The PDK used here is ASAP7 with modified .lib files: the timing, capacitance and power values were changed, while the .lef, .gds and wire RC files are unchanged. All results below are for the modified .lib, and differ from what the original PDK gives.

`src/rtl/uart_tx_arbiter.sv`:
```
`default_nettype none
// +--------------------------------------------------------------------------+
// | uart_tx_arbiter : round-robin arbiter feeding one UART transmitter.      |
// | Watchdog abort enabled by UART_TX_ARBITER_TIMEOUT_EN.  Rev 1.0           |
// +--------------------------------------------------------------------------+
module uart_tx_arbiter #(
   parameter int N           = 4,
   parameter int W           = 8,
   parameter int TIMEOUT_CYC = 2_000_000
) (
   input  logic                 clk,
   input  logic                 rst_n,
   input  logic [N-1:0]         req,
   input  logic [N*W-1:0]       req_data,
   output logic [N-1:0]         gnt,
   output logic [N-1:0]         done,
   output logic                 start_send,
   output logic [W-1:0]         send_msg_content,
   input  logic                 tx_busy,
   output logic [$clog2(N)-1:0] owner,
   output logic                 busy,
   output logic                 timeout
);

   localparam int OW = $clog2(N);

   typedef enum logic [1:0] {
      S_IDLE  = 2'd0,
      S_START = 2'd1,
      S_WAIT  = 2'd2,
      S_DONE  = 2'd3
   } state_t;

   state_t        r_state;
   logic [OW-1:0] r_last;
   logic          w_found;
   logic [OW-1:0] w_winner;
   logic [OW-1:0] w_sel;
   logic          w_expire;

   // Rotating priority: search upward from the requester after the last owner.
   always_comb begin
      w_found  = 1'b0;
      w_winner = '0;
      w_sel    = '0;
      for (int i = 1; i <= N; i++) begin
         w_sel = OW'((int'(r_last) + i) % N);
         if (!w_found && req[w_sel]) begin
            w_found  = 1'b1;
            w_winner = w_sel;
         end
      end
   end

`ifdef UART_TX_ARBITER_TIMEOUT_EN
   localparam int CW = $clog2(TIMEOUT_CYC + 1);

   logic [CW-1:0] r_wdog;

   assign w_expire = (r_state == S_START || r_state == S_WAIT) &&
                     (r_wdog == CW'(TIMEOUT_CYC - 1));

   always_ff @(posedge clk) begin
      if (!rst_n) begin
         r_wdog  <= '0;
         timeout <= 1'b0;
      end else begin
         timeout <= w_expire;
         if (r_state == S_START || r_state == S_WAIT) begin
            r_wdog <= w_expire ? '0 : r_wdog + 1'b1;
         end else begin
            r_wdog <= '0;
         end
      end
   end
`else
   assign w_expire = 1'b0;
   assign timeout  = 1'b0;
`endif

   always_ff @(posedge clk) begin
      if (!rst_n) begin
         r_state          <= S_IDLE;
         r_last           <= OW'(N - 1);
         start_send       <= 1'b0;
         send_msg_content <= '0;
         gnt              <= '0;
         done             <= '0;
         owner            <= '0;
         busy             <= 1'b0;
      end else begin
         gnt  <= '0;
         done <= '0;
         case (r_state)
            S_IDLE: begin
               if (w_found) begin
                  r_state          <= S_START;
                  owner            <= w_winner;
                  send_msg_content <= req_data[int'(w_winner)*W +: W];
                  gnt              <= N'(1) << w_winner;
                  start_send       <= 1'b1;
                  busy             <= 1'b1;
               end
            end
            S_START: begin
               if (w_expire) begin
                  r_state    <= S_IDLE;
                  start_send <= 1'b0;
                  r_last     <= owner;
                  busy       <= 1'b0;
               end else if (tx_busy) begin
                  r_state    <= S_WAIT;
                  start_send <= 1'b0;
               end
            end
            S_WAIT: begin
               if (w_expire) begin
                  r_state <= S_IDLE;
                  r_last  <= owner;
                  busy    <= 1'b0;
               end else if (!tx_busy) begin
                  r_state <= S_DONE;
                  done    <= N'(1) << owner;
               end
            end
            S_DONE: begin
               r_state <= S_IDLE;
               r_last  <= owner;
               busy    <= 1'b0;
            end
            default: r_state <= S_IDLE;
         endcase
      end
   end

endmodule
`default_nettype wire
```
`config.mk`:
```
export PLATFORM = asap7
export DESIGN_NAME = uart_tx_arbiter
export DESIGN_NICKNAME = d
export VERILOG_FILES = /design/src/rtl/uart_tx_arbiter.sv
export SDC_FILE = /design/constraint.sdc
export NUM_CORES = 1
export LEC_CHECK = 0
export ABC_CLOCK_PERIOD_IN_PS = 267
export BC_NLDM_LIB_FILES = /design/modified/asap7sc7p5t_AO_RVT_FF_nldm_211120.lib /design/modified/asap7sc7p5t_INVBUF_RVT_FF_nldm_220122.lib /design/modified/asap7sc7p5t_OA_RVT_FF_nldm_211120.lib /design/modified/asap7sc7p5t_SIMPLE_RVT_FF_nldm_211120.lib /design/modified/asap7sc7p5t_SEQ_RVT_FF_nldm_220123.lib
export BUFFER_PORTS_ARGS = -buffer_cell BUFx2_ASAP7_75t_R
export CORE_UTILIZATION = 30
export CORNER = BC
export DETAILED_ROUTE_END_ITERATION = 10
export HOLD_SLACK_MARGIN = 6.0
export PLACE_DENSITY = 0.53
export SYNTH_ARGS = -nofsm -noshare
export SYNTH_HDL_FRONTEND = slang
export SYNTH_SLANG_ARGS = --single-unit
```
`constraint.sdc`:
```
# times in ps, capacitances in fF
create_clock -name clk -period 267 [get_ports clk]
set_input_delay 0 -clock clk [delete_from_list [all_inputs] [get_ports clk]]
set_output_delay 0 -clock clk [all_outputs]
set_load 2 [all_outputs]
```
`asap7_excerpts/config.mk`:
```
# Some lines of asap7/config.mk
# A value set with ?= is a default, which the design's own settings replace.
export DONT_USE_CELLS          = *x1p*_ASAP7* *xp*_ASAP7*
export DONT_USE_CELLS          += SDF* ICG*
export MIN_ROUTING_LAYER       ?= M2
export MIN_CLK_ROUTING_LAYER   ?= M4
export MAX_ROUTING_LAYER       ?= M7
```
`asap7_excerpts/tech.lef`:
```
# Some lines of asap7/lef/asap7_tech_1x_201209.lef
LAYER M1
  TYPE ROUTING ;
  DIRECTION VERTICAL ;
  PITCH 0.036 ;
  WIDTH 0.018 ;
END M1
LAYER M2
  TYPE ROUTING ;
  DIRECTION HORIZONTAL ;
  WIDTH 0.018 ;
  PITCH 0.045 0.036 ;
END M2
LAYER M3
  TYPE ROUTING ;
  DIRECTION VERTICAL ;
  PITCH 0.036 ;
  WIDTH 0.018 ;
END M3
LAYER M4
  TYPE ROUTING ;
  DIRECTION HORIZONTAL ;
  PITCH 0.048 ;
  WIDTH 0.024 ;
END M4
LAYER M5
  TYPE ROUTING ;
  DIRECTION VERTICAL ;
  PITCH 0.048 ;
  WIDTH 0.024 ;
END M5
LAYER M6
  TYPE ROUTING ;
  DIRECTION HORIZONTAL ;
  PITCH 0.064 ;
  WIDTH 0.032 ;
END M6
LAYER M7
  TYPE ROUTING ;
  DIRECTION VERTICAL ;
  PITCH 0.064 ;
  WIDTH 0.032 ;
  TYPE ROUTING ;
  DIRECTION VERTICAL ;
END M7
# Some lines of asap7/lef/asap7sc7p5t_28_R_1x_220121a.lef
SITE asap7sc7p5t
  CLASS CORE ;
  SIZE 0.054 BY 0.270 ;
END asap7sc7p5t
```
`asap7_excerpts/setRC.tcl`:
```
# Some lines of asap7/setRC.tcl
# Resistance in kohm and capacitance in fF, per um of wire. Final timing uses extracted values instead.
set_layer_rc -layer M2 -resistance 4.62311E-02 -capacitance 1.84542E-01
set_layer_rc -layer M3 -resistance 3.63251E-02 -capacitance 1.53955E-01
set_layer_rc -layer M4 -resistance 2.03083E-02 -capacitance 1.89434E-01
set_layer_rc -layer M5 -resistance 1.93005E-02 -capacitance 1.71593E-01
set_layer_rc -layer M6 -resistance 1.18619E-02 -capacitance 1.76146E-01
set_layer_rc -layer M7 -resistance 1.25311E-02 -capacitance 1.47030E-01
set_wire_rc -signal -resistance 3.23151E-02 -capacitance 1.73323E-01
set_wire_rc -clock -resistance 5.13971E-02 -capacitance 1.44549E-01
```
`asap7_excerpts/modified/cells.lib`:
```
/* modified .lib (not the original values) */
/* Excerpt of the modified library that the flow read. Cells: for some kinds of gate, the type with
   the most total area after synthesis of run 1. It also covers part of the worst setup path after
   synthesis of run 1. Some of that path's arcs have their delay table, with only the index points
   near the path's slews and loads. Of an arc's conditions, only those that set its delay on the
   path are kept. The other tables are samples, cut to their first index points. Units and nominal
   conditions, the same in each file, are given once. Everything else is left out. */
/* /design/modified/asap7sc7p5t_AO_RVT_FF_nldm_211120.lib (modified) */
library (asap7sc7p5t_AO_RVT_FF_nldm_211120) {
  delay_model : table_lookup;
  capacitive_load_unit (1,ff);
  leakage_power_unit : "1pW";
  time_unit : "1ps";
  voltage_unit : "1V";
  input_threshold_pct_fall : 50;
  input_threshold_pct_rise : 50;
  nom_voltage : 0.77;
  output_threshold_pct_fall : 50;
  output_threshold_pct_rise : 50;
  slew_lower_threshold_pct_fall : 10;
  slew_lower_threshold_pct_rise : 10;
  slew_upper_threshold_pct_fall : 90;
  slew_upper_threshold_pct_rise : 90;
  lu_table_template (delay_template_7x7_x1) {
    variable_1 : input_net_transition;
    variable_2 : total_output_net_capacitance;
  }
  power_lut_template (power_template_7x7_x1) {
    variable_1 : input_transition_time;
    variable_2 : total_output_net_capacitance;
  }
  cell (AO221x1_ASAP7_75t_R) {
    area : 0.1458;
    pin (Y) {
      direction : output;
      function : "(A1 * A2) + (B1 * B2) + (C)";
      timing () {
        related_pin : "B1";
        timing_sense : positive_unate;
        timing_type : combinational;
        when : "(A1 * !A2 * B2 * !C)";
        cell_rise (delay_template_7x7_x1) {
          index_1 ("5, 10");
          index_2 ("0.72, 1.44, 2.88");
          values ( \
            "19.3109, 22.281, 27.3656", \
            "20.8521, 23.8125, 28.8811" \
          );
        }
      }
    }
    pin (A1) {
      direction : input;
      capacitance : 0.388055;
      rise_capacitance : 0.382491;
      fall_capacitance : 0.388055;
    }
    pin (A2) {
      direction : input;
      capacitance : 0.362757;
      rise_capacitance : 0.360652;
      fall_capacitance : 0.362757;
    }
    pin (B1) {
      direction : input;
      capacitance : 0.422122;
      rise_capacitance : 0.422112;
      fall_capacitance : 0.422122;
    }
    pin (B2) {
      direction : input;
      capacitance : 0.397814;
      rise_capacitance : 0.397814;
      fall_capacitance : 0.394058;
    }
    pin (C) {
      direction : input;
      capacitance : 0.395465;
      rise_capacitance : 0.389749;
      fall_capacitance : 0.395465;
    }
  }
  cell (AO31x2_ASAP7_75t_R) {
    area : 0.23328;
    leakage_power () {
      value : 113.386;
    }
    pin (Y) {
      direction : output;
      function : "(A1 * A2 * A3) + (B)";
      internal_power () {
        related_pin : "B";
        when : "(!A1 * !A2 * !A3)";
        rise_power (power_template_7x7_x1) {
          index_1 ("5, 10");
          index_2 ("1.44, 2.88, 5.76");
          values ( \
            "0.129696, 0.137607, 0.145926", \
            "0.120992, 0.127627, 0.136002" \
          );
        }
      }
    }
    pin (A1) {
      direction : input;
      capacitance : 0.915091;
      rise_capacitance : 0.902978;
      fall_capacitance : 0.915091;
    }
    pin (A2) {
      direction : input;
      capacitance : 0.856676;
      rise_capacitance : 0.856676;
      fall_capacitance : 0.855462;
    }
    pin (A3) {
      direction : input;
      capacitance : 0.849224;
      rise_capacitance : 0.849224;
      fall_capacitance : 0.848062;
    }
    pin (B) {
      direction : input;
      capacitance : 0.737019;
      rise_capacitance : 0.737019;
      fall_capacitance : 0.736515;
    }
  }
}
/* /design/modified/asap7sc7p5t_INVBUF_RVT_FF_nldm_220122.lib (modified) */
library (asap7sc7p5t_INVBUF_RVT_FF_nldm_211120) {
  lu_table_template (delay_template_7x7_x1) {
    variable_1 : input_net_transition;
    variable_2 : total_output_net_capacitance;
  }
  cell (BUFx3_ASAP7_75t_R) {
    area : 0.08748;
    pin (Y) {
      direction : output;
      function : "A";
      timing () {
        related_pin : "A";
        timing_sense : positive_unate;
        timing_type : combinational;
        cell_rise (delay_template_7x7_x1) {
          index_1 ("40, 80, 160");
          index_2 ("2.88, 5.76, 11.52");
          values ( \
            "32.9605, 37.5344, 45.8904", \
            "40.3383, 45.0355, 53.4233", \
            "49.6124, 54.688, 63.0563" \
          );
        }
      }
    }
    pin (A) {
      direction : input;
      capacitance : 0.547875;
      rise_capacitance : 0.547759;
      fall_capacitance : 0.547875;
    }
  }
  cell (BUFx6f_ASAP7_75t_R) {
    area : 0.1458;
    leakage_power () {
      value : 352.256;
    }
    pin (Y) {
      direction : output;
      function : "A";
      timing () {
        related_pin : "A";
        timing_sense : positive_unate;
        timing_type : combinational;
        cell_rise (delay_template_7x7_x1) {
          index_1 ("10, 20, 40");
          index_2 ("2.88, 5.76");
          values ( \
            "19.8981, 22.5347", \
            "23.853, 26.5202", \
            "29.2712, 32.0131" \
          );
        }
      }
    }
    pin (A) {
      direction : input;
      capacitance : 1.0532;
      rise_capacitance : 1.0532;
      fall_capacitance : 1.0504;
    }
  }
  cell (INVx1_ASAP7_75t_R) {
    area : 0.04374;
    leakage_power () {
      value : 27.0714;
    }
    pin (Y) {
      direction : output;
      function : "!A";
      timing () {
        related_pin : "A";
        timing_sense : negative_unate;
        timing_type : combinational;
        cell_rise (delay_template_7x7_x1) {
          index_1 ("5, 10");
          index_2 ("0.72, 1.44, 2.88");
          values ( \
            "6.02323, 8.31348, 12.7982", \
            "7.73729, 10.2637, 14.7282" \
          );
        }
      }
    }
    pin (A) {
      direction : input;
      capacitance : 0.540136;
      rise_capacitance : 0.540106;
      fall_capacitance : 0.540136;
    }
  }
}
/* /design/modified/asap7sc7p5t_OA_RVT_FF_nldm_211120.lib (modified) */
library (asap7sc7p5t_OA_RVT_FF_nldm_211120) {
  lu_table_template (delay_template_7x7_x1) {
    variable_1 : input_net_transition;
    variable_2 : total_output_net_capacitance;
  }
  cell (OA211x2_ASAP7_75t_R) {
    area : 0.11664;
    leakage_power () {
      value : 118.66;
    }
    pin (Y) {
      direction : output;
      function : "(A1 * B * C) + (A2 * B * C)";
      timing () {
        related_pin : "A1";
        timing_sense : positive_unate;
        timing_type : combinational;
        cell_rise (delay_template_7x7_x1) {
          index_1 ("5, 10, 20");
          index_2 ("1.44, 2.88, 5.76");
          values ( \
            "26.909, 30.9185, 37.5406", \
            "28.8824, 32.7588, 39.4128", \
            "32.6818, 36.6524, 43.2813" \
          );
        }
      }
    }
    pin (A1) {
      direction : input;
      capacitance : 0.519519;
      rise_capacitance : 0.515173;
      fall_capacitance : 0.519519;
    }
    pin (A2) {
      direction : input;
      capacitance : 0.547602;
      rise_capacitance : 0.547264;
      fall_capacitance : 0.547602;
    }
    pin (B) {
      direction : input;
      capacitance : 0.419536;
      rise_capacitance : 0.419536;
      fall_capacitance : 0.413079;
    }
    pin (C) {
      direction : input;
      capacitance : 0.429371;
      rise_capacitance : 0.429371;
      fall_capacitance : 0.421576;
    }
  }
}
/* /design/modified/asap7sc7p5t_SIMPLE_RVT_FF_nldm_211120.lib (modified) */
library (asap7sc7p5t_SIMPLE_RVT_FF_nldm_250407) {
  lu_table_template (delay_template_7x7) {
    variable_1 : input_net_transition;
    variable_2 : total_output_net_capacitance;
  }
  power_lut_template (power_template_7x7) {
    variable_1 : input_transition_time;
    variable_2 : total_output_net_capacitance;
  }
  cell (AND2x2_ASAP7_75t_R) {
    area : 0.08748;
    cell_leakage_power : 100.528;
    leakage_power () {
      value : 100.528;
    }
    pin (Y) {
      direction : output;
      function : "(A * B)";
      internal_power () {
        related_pin : "B";
        rise_power (power_template_7x7) {
          index_1 ("5, 10, 20");
          index_2 ("1.44, 2.88, 5.76");
          values ( \
            "0.571699, 0.59079, 0.609166", \
            "0.563055, 0.579742, 0.599977", \
            "0.552175, 0.562497, 0.584171" \
          );
        }
      }
    }
    pin (A) {
      direction : input;
      capacitance : 0.480698;
      rise_capacitance : 0.480698;
      fall_capacitance : 0.471101;
    }
    pin (B) {
      direction : input;
      capacitance : 0.490459;
      rise_capacitance : 0.489718;
      fall_capacitance : 0.490459;
    }
  }
  cell (AND3x2_ASAP7_75t_R) {
    area : 0.10206;
    pin (Y) {
      direction : output;
      function : "(A * B * C)";
      timing () {
        related_pin : "A";
        timing_sense : positive_unate;
        timing_type : combinational;
        cell_rise (delay_template_7x7) {
          index_1 ("20, 40, 80");
          index_2 ("2.88, 5.76");
          values ( \
            "35.8798, 42.376", \
            "41.8829, 48.5087", \
            "50.1271, 56.6935" \
          );
        }
      }
    }
    pin (A) {
      direction : input;
      capacitance : 0.556007;
      rise_capacitance : 0.555275;
      fall_capacitance : 0.556007;
    }
    pin (B) {
      direction : input;
      capacitance : 0.520485;
      rise_capacitance : 0.520485;
      fall_capacitance : 0.511147;
    }
    pin (C) {
      direction : input;
      capacitance : 0.54869;
      rise_capacitance : 0.54869;
      fall_capacitance : 0.538625;
    }
  }
  cell (NAND2x1_ASAP7_75t_R) {
    area : 0.08748;
    cell_leakage_power : 62.0694;
    leakage_power () {
      value : 62.0694;
    }
    pin (Y) {
      direction : output;
      function : "(!A) + (!B)";
      timing () {
        related_pin : "A";
        timing_sense : negative_unate;
        timing_type : combinational;
        cell_rise (delay_template_7x7) {
          index_1 ("5, 10, 20");
          index_2 ("0.72, 1.44");
          values ( \
            "7.28964, 9.17177", \
            "8.83034, 10.7237", \
            "11.5566, 13.8094" \
          );
        }
      }
    }
    pin (A) {
      direction : input;
      capacitance : 1.14372;
      rise_capacitance : 1.14372;
      fall_capacitance : 1.10803;
    }
    pin (B) {
      direction : input;
      capacitance : 1.14538;
      rise_capacitance : 1.14368;
      fall_capacitance : 1.14538;
    }
  }
  cell (NOR2x1_ASAP7_75t_R) {
    area : 0.08748;
    cell_leakage_power : 77.5252;
    leakage_power () {
      value : 77.5252;
    }
    pin (Y) {
      direction : output;
      function : "(!A * !B)";
      timing () {
        related_pin : "A";
        timing_sense : negative_unate;
        timing_type : combinational;
        cell_rise (delay_template_7x7) {
          index_1 ("5, 10, 20");
          index_2 ("0.72, 1.44");
          values ( \
            "6.52121, 8.33682", \
            "7.69256, 9.56612", \
            "9.20163, 11.4354" \
          );
        }
      }
    }
    pin (A) {
      direction : input;
      capacitance : 1.15481;
      rise_capacitance : 1.11592;
      fall_capacitance : 1.15481;
    }
    pin (B) {
      direction : input;
      capacitance : 1.17044;
      rise_capacitance : 1.17044;
      fall_capacitance : 1.16836;
    }
  }
  cell (OR3x1_ASAP7_75t_R) {
    area : 0.08748;
    cell_leakage_power : 64.798;
    leakage_power () {
      value : 64.798;
    }
    pin (Y) {
      direction : output;
      function : "(A) + (B) + (C)";
      timing () {
        related_pin : "A";
        timing_sense : positive_unate;
        timing_type : combinational;
        cell_rise (delay_template_7x7) {
          index_1 ("5, 10, 20");
          index_2 ("0.72, 1.44, 2.88");
          values ( \
            "12.7815, 15.4446, 20.4362", \
            "14.582, 17.2485, 22.2497", \
            "17.0414, 19.7463, 24.816" \
          );
        }
      }
    }
    pin (A) {
      direction : input;
      capacitance : 0.503345;
      rise_capacitance : 0.503345;
      fall_capacitance : 0.5024;
    }
    pin (B) {
      direction : input;
      capacitance : 0.472154;
      rise_capacitance : 0.463124;
      fall_capacitance : 0.472154;
    }
    pin (C) {
      direction : input;
      capacitance : 0.497626;
      rise_capacitance : 0.487536;
      fall_capacitance : 0.497626;
    }
  }
  cell (TIELOx1_ASAP7_75t_R) {
    area : 0.04374;
    cell_leakage_power : 1.71502;
    leakage_power () {
      value : 1.71502;
    }
    pin (L) {
      direction : output;
      function : "0";
    }
  }
}
/* /design/modified/asap7sc7p5t_SEQ_RVT_FF_nldm_220123.lib (modified) */
library (asap7sc7p5t_SEQ_RVT_FF_nldm_220123) {
  lu_table_template (delay_template_7x7) {
    variable_1 : input_net_transition;
    variable_2 : total_output_net_capacitance;
  }
  power_lut_template (passive_power_template_7x1) {
    variable_1 : input_transition_time;
  }
  cell (DFFHQNx1_ASAP7_75t_R) {
    area : 0.2916;
    leakage_power () {
      value : 194.4;
    }
    pin (QN) {
      direction : output;
      function : "IQN";
      timing () {
        related_pin : "CLK";
        timing_sense : non_unate;
        timing_type : rising_edge;
        cell_rise (delay_template_7x7) {
          index_1 ("5, 10, 20");
          index_2 ("1.44, 2.88, 5.76");
          values ( \
            "58.2253, 66.7767, 81.0897", \
            "60.6323, 69.1934, 83.5386", \
            "64.7233, 73.273, 87.5884" \
          );
        }
      }
    }
    pin (CLK) {
      direction : input;
      capacitance : 0.422828;
      rise_capacitance : 0.419134;
      fall_capacitance : 0.422828;
      internal_power () {
        when : "(!D * !QN)";
        fall_power (passive_power_template_7x1) {
          index_1 ("5, 10, 20");
          values ( \
            "0.686142, 0.680603, 0.675674" \
          );
        }
      }
    }
    pin (D) {
      direction : input;
      capacitance : 0.503293;
      rise_capacitance : 0.503293;
      fall_capacitance : 0.501597;
    }
    ff (IQN,IQNN) {
      clocked_on : "CLK";
      next_state : "!D";
    }
  }
}
```
(results with the modified .lib)
Word level (Yosys, flattened, before mapping)
Index checks and enable logic that the tools add are counted.
{"block": "word_totals", "register_bits": 24, "latchBits": 0, "ramBits": 0, "rom_bits": 0, "in_bits": 39, "output_inout_bits": 21, "elab_cells": 67, "mem_count": 0}
{"block": "op_classes", "n_addsub": 4, "mul": 0, "div": 0, "n_lt_le_gt_ge": 4, "eq_ne": 6, "n_shift": 3, "n_mux": 24, "bitwise": 2, "reduce_logical": 16}
{"cell": "indexed part select 32 x 6 -> 8 bit", "n": 1}
{"cell": "two-way mux 2 bit", "n": 7}
{"cell": "< comparator 2 x 3 -> 1 bit (second input constant)", "n": 4}
{"cell": "two-way mux 1 bit", "n": 10}
{"cell": "AND reduction 3 bit", "n": 3}
{"cell": "binary-select mux 1 bit (select 2 bit)", "n": 4}
{"cell": "case mux 2 bit (4 select lines)", "n": 1}
{"cell": "<< shifter 1 x 2 -> 4 bit (first input constant)", "n": 2}
{"cell": "inequality test 2 bit (second input constant)", "n": 3}
{"cell": "AND reduction 2 bit", "n": 3}
{"cell": "adder 2 x 1 -> 2 bit (second input constant)", "n": 2}
{"cell": "adder 2 bit (second input constant)", "n": 2}
{"cell": "== test 2 bit (second input constant)", "n": 2}
{"cell": "case mux 1 bit (2 select lines)", "n": 2}
{"cell": "OR reduction 2 bit", "n": 2}
{"cell": "logical AND 1 bit", "n": 3}
{"cell": "zero test 1 bit", "n": 3}
{"cell": "== test 2 x 1 -> 1 bit (second input constant)", "n": 1}
{"cell": "zero test 2 bit", "n": 1}
{"cell": "NOT 1 bit", "n": 2}
{"cell": "nonzero test 2 bit", "n": 1}

Logic depth before layout (Yosys ltp)
Gate-level depths: netlist of run 1.
{"block": "logic_depth", "word_depth": 15, "depth_mapped": 8, "depth_no_buf": 5}

Worst setup path before layout of run 1
No wires, ideal clock.
{"block": "synth_path", "kind": "register to register", "from": "reg r_last[1]", "to": "reg send_msg_content[1]", "setup_ps": 23.6, "arrival_time_ps": 266.6, "required_ps": 243.4, "slack_ps": -23.2, "stages_incl_launch_ff": 8, "n_path_buf": 3, "period_less_slack_ps": 290.2, "cell_sequence": "DFFHQNx1 -> BUFx3 -> AND3x2 -> AO221x1 -> BUFx2 -> AO32x1 -> AO221x1 -> BUFx6f"}
{"block": "synth_via", "elab_chain_len": 14, "word_cells_on_any_way": 28, "classes_between": "4 x add/sub; 1 x shift; 16 x mux; 7 x reduce/logical"}
{"item": "from (decl)", "line_no": "35", "rtl": "logic [OW-1:0] r_last;"}
{"item": "from (signal assigned)", "line_no": "84", "rtl": "r_last <= OW'(N - 1);"}
{"item": "from (signal assigned)", "line_no": "109", "rtl": "r_last <= owner;"}
{"item": "from (signal assigned)", "line_no": "119", "rtl": "r_last <= owner;"}
{"item": "adder 2 x 1 -> 2 bit", "line_no": "47", "rtl": "w_sel = OW'((int'(r_last) + i) % N);"}
{"item": "binary-select mux 1 bit (select 2 bit)", "line_no": "48", "rtl": "if (!w_found && req[w_sel]) begin"}
{"item": "two-way mux 1 bit (not written as such)", "line_no": "48"}
{"item": "two-way mux 1 bit", "line_no": "48"}
{"item": "zero test 1 bit", "line_no": "48"}
{"item": "logical AND 1 bit", "line_no": "48"}
{"item": "two-way mux 1 bit", "line_no": "48"}
{"item": "zero test 1 bit", "line_no": "48"}
{"item": "logical AND 1 bit", "line_no": "48"}
{"item": "two-way mux 1 bit", "line_no": "48"}
{"item": "zero test 1 bit", "line_no": "48"}
{"item": "logical AND 1 bit", "line_no": "48"}
{"item": "two-way mux 2 bit or two-way mux 1 bit (tied branches)", "line_no": "48"}
{"item": "indexed part select 32 x 6 -> 8 bit or AND reduction 2 bit (tied branches)"}
{"item": "to (signal assigned)", "line_no": "99", "rtl": "send_msg_content <= req_data[int'(w_winner)*W +: W];"}
{"item": "to (decl)", "line_no": "18", "rtl": "output logic [W-1:0] send_msg_content,"}
Parallel ways exist; a longest one is shown, timed or not. The select of a mux whose other input is x is not followed.
A chain may end at the register's enable or synchronous reset.

Worst setup path in the final report of run 1
Same ends and word-level chain as after synthesis.

The excerpt's cells in the synthesized netlist of run 1
{"cell": "DFFHQNx1", "n": 24, "area_um2": 6.998}
{"cell": "AND2x2", "n": 29, "area_um2": 2.537}
{"cell": "AO31x2", "n": 8, "area_um2": 1.866}
{"cell": "BUFx6f", "n": 11, "area_um2": 1.604}
{"cell": "INVx1", "n": 36, "area_um2": 1.575}
{"cell": "AO221x1", "n": 9, "area_um2": 1.312}
{"cell": "OA211x2", "n": 10, "area_um2": 1.166}
{"cell": "NAND2x1", "n": 8, "area_um2": 0.700}
{"cell": "BUFx3", "n": 5, "area_um2": 0.437}
{"cell": "NOR2x1", "n": 5, "area_um2": 0.437}
{"cell": "AND3x2", "n": 2, "area_um2": 0.204}
{"cell": "OR3x1", "n": 2, "area_um2": 0.175}
{"cell": "TIELOx1", "n": 1, "area_um2": 0.044}
{"cell": "other types (16)", "n": 60, "area_um2": 7.363}
{"cell": "total", "n": 210, "area_um2": 26.419}

Worst setup path after synthesis of run 1, arc by arc
No wires, ideal clock.
{"block": "synth_path_start", "kind": "register to register", "launch_clock_arrival_ps": 0.0}
{"cell": "DFFHQNx1", "arc": "CLK to QN", "edge_in_out": "rise to rise", "input_slew_ps": 0.0, "fanout": 5, "load_fF": 3.18, "cell_delay_ps": 65.8}
{"cell": "BUFx3", "arc": "A to Y", "edge_in_out": "rise to rise", "input_slew_ps": 43.3, "fanout": 10, "load_fF": 8.92, "cell_delay_ps": 42.7}
{"cell": "AND3x2", "arc": "A to Y", "edge_in_out": "rise to rise", "input_slew_ps": 33.7, "fanout": 9, "load_fF": 3.81, "cell_delay_ps": 42.1}
{"cell": "AO221x1", "arc": "C to Y", "edge_in_out": "rise to rise", "input_slew_ps": 23.9, "fanout": 2, "load_fF": 0.81, "cell_delay_ps": 21.6}
{"cell": "BUFx2", "arc": "A to Y", "edge_in_out": "rise to rise", "input_slew_ps": 12.1, "fanout": 10, "load_fF": 4.10, "cell_delay_ps": 29.6}
{"cell": "AO32x1", "arc": "B1 to Y", "edge_in_out": "rise to rise", "input_slew_ps": 23.8, "fanout": 1, "load_fF": 0.42, "cell_delay_ps": 23.5}
{"cell": "AO221x1", "arc": "B1 to Y", "edge_in_out": "rise to rise", "input_slew_ps": 9.8, "fanout": 1, "load_fF": 1.05, "cell_delay_ps": 22.2}
{"cell": "BUFx6f", "arc": "A to Y", "edge_in_out": "rise to rise", "input_slew_ps": 13.4, "fanout": 1, "load_fF": 0.50, "cell_delay_ps": 19.1}
{"block": "synth_capture", "arrival_time_ps": 266.6, "required_ps": 243.4, "slack_ps": -23.2}

(results with the modified .lib)
==> metrics, run 1 <==
outcome finished clean; share of layout cells above drive strength 1 59.8%; Avg Cell Area, Syn ~0.13 um^2; CP endpoint send_msg_content[1]; commonest non-fill, non-tap cell in the layout BUFx2; CTS Buf Count 3; H-Tree Depth 1; RSZ-0062 raised after global routing false; Setup CP Type reg2reg; Initial Utilization 30.8%; most frequent cells in the layout BUFx2 (91), INVx1 (36), AND2x2 (29); maxcap violations 0; root buffer cell BUFx2; M3 WL 258 um; gr ovfl total 0; antenna-violating nets left 0; Yosys cell types 29; CP peak stage delay 73 ps; RD Place Congestion 0.527; Fin Clk Skew 3.20 ps; r2r setup slk 8 ps; port bufs 58; chip width ~11 um; # rows 34; pwr/cell area 9670 mW/mm^2; worst min path class in2reg; Worst setup SP type flip-flop; Arr. time, crit path 319 ps; Wirelength per Cell 1.69 um; Mapped Area 26.4 um^2; vias in the first global route ~2100; Iteration-0 DRC Markers 61; register bit total from synthesis 24; die height 11.4 um; Final HPWL DP 451 um; fin nets 331; ANT cells 0; r2r worst-path depth 7; worst-skew pair later-pin latency approximately 54 ps; WP data required 326 ps; largest net degree at the start of global routing 19; P_leak 22.6 nW; DR pass1 iterations 3; first-pass GRT wire length around 960 um; clk buf depth 2; Post-Syn Nets 249; CP Max Fanout 11; Critical R2R Launch r_last[1]; Die Footprint 130 um^2; Sink Count 24; Clk pin slew, worst setup/hold paths roughly 43 ps; Max Fclk 3860 MHz; Critical path buffers and inverters 2; sequential area share after synthesis 26.5%; vias per inst 6.09; routed vias between 2000 and 2500; final hold viol count 0; Final setup viols 0; fin. max-slew vios 0; period utilisation layout 97.1%; DRT Wirelength slightly above 600 um; Reg-to-Reg End send_msg_content[1]; CP max-delay cell DFFHQNx1; relative slew slack 65.8%; critical path, cell by cell BUFx3, NAND2x1, AO22x1, BUFx6f, AO222x2, OA211x2, AO221x1; Period minus WS final 259 ps; I/O pins 60; M4 wire length 52 um; Max IR drop VDD ~2.2 mV; M2 WL roughly 270 um; Synth Instances between 200 and 250; Crit path depth 7; Setup WS post-layout 7.68 ps; Critical Path Source r_last[1]; Power, Total around 0.33 mW; Yosys warnings 1; delay-heaviest family, CP compound AO/OA/AOI/OAI gates; DR DRC count 0; Layout area overhead 29.1%; CP Capture Type flip-flop; core area ~86 um^2; CTS tree built; GRT Util Overall 5.74%; measured slew at the worst slew-check pin 109 ps; pre-CTS WS 0.438 ps
## power breakdown
| part | internal, mW | leakage (nW) | switching (mW) |
|---|---|---|---|
| Sequential | 0.145 | 4.92 | 0.00499 |
| Clock | 0.0192 | 0.294 | 0.0377 |
| Combinational | 0.0648 | 17.4 | 0.0585 |
| Total | 0.229 | 22.6 | 0.101 |
## worst min-delay path by stage
stage / startpoint / endpoint / slack (ps) / cells after the start
6_report: req[2] / gnt[1] / 8 / 4
5_1_grt: req_data[31] / send_msg_content[7] / 8 / 5
4_1_cts: tx_busy / r_state[0] / 7 / 5
3_5_place_dp: rst_n / r_last[0] / 25 / 2
3_3_place_gp: rst_n / r_last[0] / 26 / 2
2_1_floorplan: rst_n / r_last[0] / 19 / 2
## area by class of cell
cell class                 instances  area, um^2
fill                             455        51.7
multi-input combinational        124        15.3
timing repair buffer             101        7.79
sequential                        24        7.00
tap                               68        1.98
inverter                          37        1.63
clock buffer                       4       0.335
tie                                1      0.0437
## state kept, by name (all words and copies together) (netlist names)
signal	count
busy	1
owner	2
gnt	4
send_msg_content	8
done	4
r_last	2
start_send	1
r_state	2
## metal layers
| layer | vias up | track usage, % | share of wire (%) |
|---|---|---|---|
| M7 | - | 0 | 0 |
| M6 | 0 | 0 | 0 |
| M5 | 0 | 1.72 | 3.8 |
| M4 | 26 | 1.95 | 8.6 |
| M3 | 102 | 10.8 | 43 |
| M2 | 1150 | 13.6 | 45 |
| M1 | 908 | - | - |
## cell families after synthesis
kind of cell    after synthesis  synth area share [%]
compound gates               64                  36.3
buf+inv                      61                  16.3
flops                        24                  26.5
other cells                   1                 0.166
simple gates                 60                  20.8
## stage by stage
| step | std cells | area (um^2) | TNS (ps) | hold slack, ps | util, % |
|---|---|---|---|---|---|
| after global placement | 324 | 31.3 | 0 | 25.9 | 36.6 |
| after floorplan | 210 | 26.8 | -32.5 | 19.2 | - |
| after global routing | 359 | 34.1 | 0 | 7.76 | 39.8 |
| after detailed placement | 324 | 31.3 | 0 | 25.2 | 36.6 |
| after CTS | 358 | 33.9 | 0 | 7.10 | 39.5 |
| final | 359 | 34.1 | 0 | 7.83 | 39.8 |
## what timing repair did
item,in CTS,in global routing
resized for setup,0,4
endpoints found under the setup margin,0,10
hold buffers,30,0
setup buffers,0,1
hold endpoints to repair,21,0
## cells in the mapped netlist, drive strengths merged
library cell	instances	share of area (%)
OA211	10	4.4
NOR3	1	0.61
AO22	1	0.50
OR2	1	0.33
AO21	6	2.0
DFFHQN	24	26
AND2	30	10
OR3	2	0.66
AO32	9	4.0
OA21	5	1.9
TIELO	1	0.17
AO222	8	5.3
AOI221	8	6.2
AND5	1	0.44
NOR2	5	1.7
NAND2	8	2.6
BUF	24	10
AND3	9	3.1
INV	37	6.2
OR4	1	0.39
AND4	2	0.77
AO221	9	5.0
AO31	8	7.1
## worst min-delay path, cell delays in order
cell and delay [ps]:
BUFx2 20, INVx1 13, AO32x2 32, AND3x1 20
No activity file was read; power rests on OpenSTA's default activity.
==> inputs of run 2 (changes only) <==
- MAX_ROUTING_LAYER: unset -> M5
- REMOVE_ABC_BUFFERS: unset -> 1
(results with the modified .lib)
==> run 2 against run 1 <==
Compared with the run above:
- clock skew grew 1.6 ps
- die area unchanged
- via count decreased by 1.7%
- largest power group unchanged
- cell count down 0.28%
- critical path depth unchanged
- largest cell class unchanged
==> metrics, run 2 (synthesis gave the netlist of run 1 again) <==
CP Max Fanout 5 (-6); H-Tree Depth 1 (unchanged); setup TNS 0 ps (unchanged); RSZ-0062 raised after global routing false; commonest non-fill, non-tap cell in the layout BUFx2; Fin Clk Skew 4.77 ps (+1.57 ps); maxcap violations 0 (unchanged); RD Place Congestion 0.567 (+7.7%); DR DRC count 0 (unchanged); Arr. time, crit path 311 ps (-8 ps); hold depth 4 (unchanged); Iteration-0 DRC Markers 68 (+11%); period utilisation layout 95.5% (-1.6 points); fill count 448 (-1.5%); clk buf depth 2 (unchanged); Period minus WS final 255 ps (-4.35 ps); antenna-violating nets left 0 (unchanged); vias in the first global route 2065 (-2.6%); relative slew slack 66.1% (+0.30 points); gr ovfl total 0 (unchanged); fin. max-slew vios 0 (unchanged); area post-placement 31.2 um^2 (-0.60%); fin nets 330 (-0.30%); Largest register FFs 8 (unchanged); share of layout cells above drive strength 1 59.7% (-0.14 points); I/O pins 60 (unchanged); cell area after layout 33.8 um^2 (-0.81%); r2r worst-path depth 7 (unchanged); core area 85.8 um^2 (unchanged); CTS tree built; die height 11.4 um (unchanged); DR pass1 iterations 4 (+1); Setup CP Type reg2reg; setup repair bufs after CTS 0 (unchanged); routed vias 2148 (-1.7%); Worst setup SP type flip-flop; worst-skew pair later-pin latency 55 ps (about the same); root buffer cell BUFx2; measured slew at the worst slew-check pin 108 ps (-0.966 ps); Power, Total 0.323 mW (-2.0%); # rows 34 (unchanged); Final HPWL DP 446 um (-1.3%); CTS Buf Count 3 (unchanged); port bufs 58 (unchanged); Reg-to-Reg End send_msg_content[7]; hold endpoint gnt[1]; Layout area overhead 28.0%; Critical R2R Launch r_last[1]; GRT Util Overall 7.34% (+1.6 points); r2r setup slk 12 ps (+4 ps); Cells after DPL 323 (-0.31%); chip width 11.4 um (unchanged); Clk pin slew, worst setup/hold paths 43 ps (about the same); most frequent cells in the layout BUFx2 (91), INVx1 (36), AND2x2 (29); Final Util 39.4% (-0.32 points); Die Footprint 130 um^2 (unchanged); largest net degree at the start of global routing 19 (unchanged); Hold Startpoint req[2]; Critical Path Source r_last[1]; DRT Wirelength 595 um (-1.8%); Max IR drop VDD 2.40 mV (+8.1%); outcome finished clean; Initial Utilization 30.8% (unchanged); P_leak 22.3 nW (-1.2%); final hold viol count 0 (unchanged); first-pass GRT wire length 941 um (-1.5%); Max Fclk 3920 MHz (+1.7%); Wirelength per Cell 1.66 um (-1.5%); pwr/cell area 9550 mW/mm^2 (-1.2%); Final setup viols 0 (unchanged); ANT cells 0 (unchanged); WP data required 323 ps (-4 ps); Largest regs send_msg_content: 8 flops, done: 4 flops, gnt: 4 flops; post-route insts no fill 358 (-0.28%); Sink Count 24 (unchanged); vias per inst 6.00 (-1.5%); Biggest register send_msg_content; worst min path class in2reg; CP Capture Type flip-flop
## run 2: cell types whose count changed in the layout (fill, tap and decap cells not counted), sizes merged
cell  delta
INV      +1
BUF      -2
## run 2: per-stage QoR
step	hold slack, ps	worst slack, ps
after floorplan	-9.83	-45.7
after global placement	25.5	3.95
after detailed placement	26.1	1.30
after CTS	8.41	1.89
after global routing	6.29	1.28
final	6.23	12.0
## run 2: cell type report
| type | count | area, um^2 | area share [%] |
|---|---|---|---|
| clock buffers | 3 | 0.219 | 0.647 |
| clock inverters | 1 | 0.0729 | 0.216 |
| inverters | 37 | 1.63 | 4.83 |
| multi-input cells | 124 | 15.2 | 44.9 |
| flip-flops and latches | 24 | 7.00 | 20.7 |
| well taps | 68 | 1.98 | 5.86 |
| tie cells | 1 | 0.0437 | 0.129 |
| repair buffers | 100 | 7.70 | 22.8 |
## run 2: power by group
| group | total [mW] | leakage (nW) | internal, mW | switching (mW) |
|---|---|---|---|---|
| sequential | 0.150 | 4.92 | 0.145 | 0.00500 |
| clock | 0.0514 | 0.217 | 0.0141 | 0.0373 |
| combinational | 0.122 | 17.2 | 0.0646 | 0.0575 |
| total | 0.323 | 22.3 | 0.223 | 0.0999 |
## run 2: worst max-delay path by stage
stage / to / slack, ps / cells past startpoint
2_1_floorplan: send_msg_content[1] / -46 / 5
3_3_place_gp: send_msg_content[0] / 4 / 5
3_5_place_dp: send_msg_content[1] / 1 / 7
4_1_cts: send_msg_content[1] / 2 / 7
5_1_grt: gnt[2] / 1 / 5
6_report: send_msg_content[7] / 12 / 7
## run 2: timing repair
action | 4_1_cts | 5_1_grt
hold endpoints to repair | 21 | 0
endpoints found under the setup margin | 0 | 10
hold buffers | 30 | 0
resized for setup | 0 | 5
## run 2: worst max-delay path, stage by stage (launching register included)
cell and delay [ps]:
DFFHQNx1 73, BUFx3 32, NAND2x1 7, AO22x2 27
BUFx6f 26, AO222x2 35, OA211x2 30, AO221x1 25
## run 2: layer usage
metal	share of wire, %	track usage, %	wire length, um	vias to the layer above
M7	0	-	0	-
M6	0	-	0	0
M5	4.0	1.92	24	0
M4	8.1	1.82	48	26
M3	43	10.4	258	99
M2	44	13.5	263	1117
M1	-	-	-	906
==> inputs of run 3 (changes only) <==
- ABC_CLOCK_PERIOD_IN_PS: 267 -> 240
- PLACE_DENSITY: 0.53 -> 0.51
- SLEW_MARGIN: unset -> 15
- clock period: 267 -> 240 ps (I/O delays scaled with it)
(results with the modified .lib)
==> run 3 against run 2 <==
Compared with the run above:
- total power grew 14%
- via count rose by 2.9%
- fmax down 1.0%
- die area is the same
- worst setup slack worse by 30 ps
- register-to-register slack worse by 30 ps
- highest routed layer unchanged
- critical endpoint is now send_msg_content[5]
- first-iteration DRC count decreased by 43%
- sequential share of layout area down 0.60 points
- largest cell class unchanged
- the flow now finishes with violations (setup timing)
==> metrics, run 3 (synthesis gave the netlist of run 1 again) <==
vias per inst 6.02 (+0.41%); Multi-input gate area 15.4 um^2 (+1.7%); CP peak stage delay 76 ps (+4 ps); GRT Util Overall 7.22% (-0.12 points); Period minus WS final 258 ps (+2.57 ps); root buffer cell BUFx2; DR DRC count 0 (unchanged); Die Footprint 130 um^2 (unchanged); Wirelength per Cell 1.67 um (+0.50%); worst-skew pair later-pin latency 57 ps (about the same); CP Max Fanout 7 (+2); M2 WL 267 um (+1.5%); P_leak 23.5 nW (+5.5%); fill count 464 (+3.6%); Initial Utilization 30.8% (unchanged); CTS Buf Count 3 (unchanged); RSZ-0062 raised after global routing true; DR pass1 iterations 4 (unchanged); failing checks setup timing; routed vias 2211 (+2.9%); Largest regs send_msg_content: 8 flops, done: 4 flops, gnt: 4 flops; Power, Total 0.368 mW (+14%); Setup CP Type reg2reg; I/O pins 60 (unchanged); gr ovfl total 0 (unchanged); first-pass GRT wire length 924 um (-1.8%); Layout area overhead 31.8%; Final HPWL DP 442 um (-0.76%); Clk pin slew, worst setup/hold paths 45 ps (+2 ps); Reg-to-Reg End send_msg_content[5]; share of layout cells above drive strength 1 61.2% (+1.5 points); WP data required 297 ps (-25 ps); Sink Count 24 (unchanged); chip width 11.4 um (unchanged); fin. max-slew vios 0 (unchanged); CP max-delay cell DFFHQNx1; Biggest register send_msg_content; relative slew slack 71.6% (+5.5 points); # rows 34 (unchanged); Critical R2R Launch r_last[1]; most frequent cells in the layout BUFx2 (92), INVx1 (36), AND2x2 (29); period utilisation layout 107% (+12 points); M4 wire length 45 um (-6.3%); RD Place Congestion 0.566 (-0.25%); Hold Startpoint req_data[10]; M3 WL 262 um (+1.6%); fin nets 339 (+2.7%); pwr/cell area 10600 mW/mm^2 (+11%); r2r setup slk -18 ps (-30 ps); r2r worst-path depth 7 (unchanged); worst min path class in2reg; port bufs 58 (unchanged); CTS tree built; outcome finished with violations; Largest register FFs 8 (unchanged); core area 85.8 um^2 (unchanged); Critical Path Source r_last[1]; CP endpoint send_msg_content[5]; pre-CTS WS -28.2 ps (-29.5 ps); Final Util 40.6% (+1.2 points); DRT Wirelength 613 um (+3.0%); commonest non-fill, non-tap cell in the layout BUFx2; clk buf depth 2 (unchanged); ANT cells 0 (unchanged); Hold WS 9.53 ps (+3.30 ps); Arr. time, crit path 315 ps (+4 ps); sequential cell area 7.00 um^2 (unchanged); H-Tree Depth 1 (unchanged); final hold viol count 0 (unchanged); die height 11.4 um (unchanged); antenna-violating nets left 0 (unchanged); Iteration-0 DRC Markers 39 (-43%); Final setup viols 13 (+13); critical path, cell by cell BUFx3, NAND2x1, AO22x2, BUFx6f, AO222x2, OA211x2, AO221x1; Max IR drop VDD 2.26 mV (-5.6%); largest net degree at the start of global routing 19 (unchanged); CP Capture Type flip-flop; measured slew at the worst slew-check pin 90.8 ps (-17.6 ps); Worst setup SP type flip-flop; vias in the first global route 2082 (+0.82%); Setup WS post-layout -17.5 ps (-29.6 ps); Fin Clk Skew 5.52 ps (+0.743 ps); setup TNS -142 ps (-142 ps); maxcap violations 0 (unchanged); Max Fclk 3880 MHz (-1.0%)
==> run 3: through the flow <==
stage | area, um^2 | std cells
floorplan | 23.8 | 186
finish | 34.8 | 367
detailed placement | 31.7 | 330
global route | 34.8 | 367
CTS | 34.4 | 364
global placement | 31.7 | 330
==> run 3: layer usage <==
metal	global-route usage (%)	vias up	share of wire, %
M1	-	927	-
M2	12.8	1145	44
M3	10.4	108	43
M4	1.34	31	7.3
M5	2.58	0	6.2
M6	-	0	0
M7	-	-	0
==> run 3: final cells by class <==
class / count / area share, %
tie: 1 / 0.126
clock inverter: 1 / 0.209
timing repair buffer: 108 / 24.2
tap: 68 / 5.69
sequential: 24 / 20.1
multi-input combinational: 125 / 44.3
inverter: 37 / 4.69
clock buffer: 3 / 0.628
==> run 3: power by group <==
part           switching (mW)  internal [mW]  total [mW]
Sequential            0.00510          0.161       0.166
Clock                  0.0429         0.0157      0.0586
Combinational          0.0675         0.0757       0.143
==> run 3: worst min path at each step <==
stage,slack [ps],end,cells after the start
final,10,send_msg_content[2],4
after global placement,26,r_last[0],2
after global routing,7,send_msg_content[7],5
after floorplan,-10,r_last[0],1
after CTS,8,send_msg_content[1],5
after detailed placement,26,r_last[0],2
==> run 3: what timing repair did <==
action                                  in CTS  in global routing
hold endpoints to repair                    21                  0
hold buffers                                30                  0
pin swaps                                    8                  7
gates resized for setup                      4                  3
cloned                                       0                  2
endpoints found under the setup margin      13                 11
setup buffers                                0                  1
==> run 3: worst max-delay path: cells and delay by family (launching register included) <==
family          cells  cell delay [ps]
compound gates      4              116
buf+inv             2               58
flops               1               76
simple gates        1                6
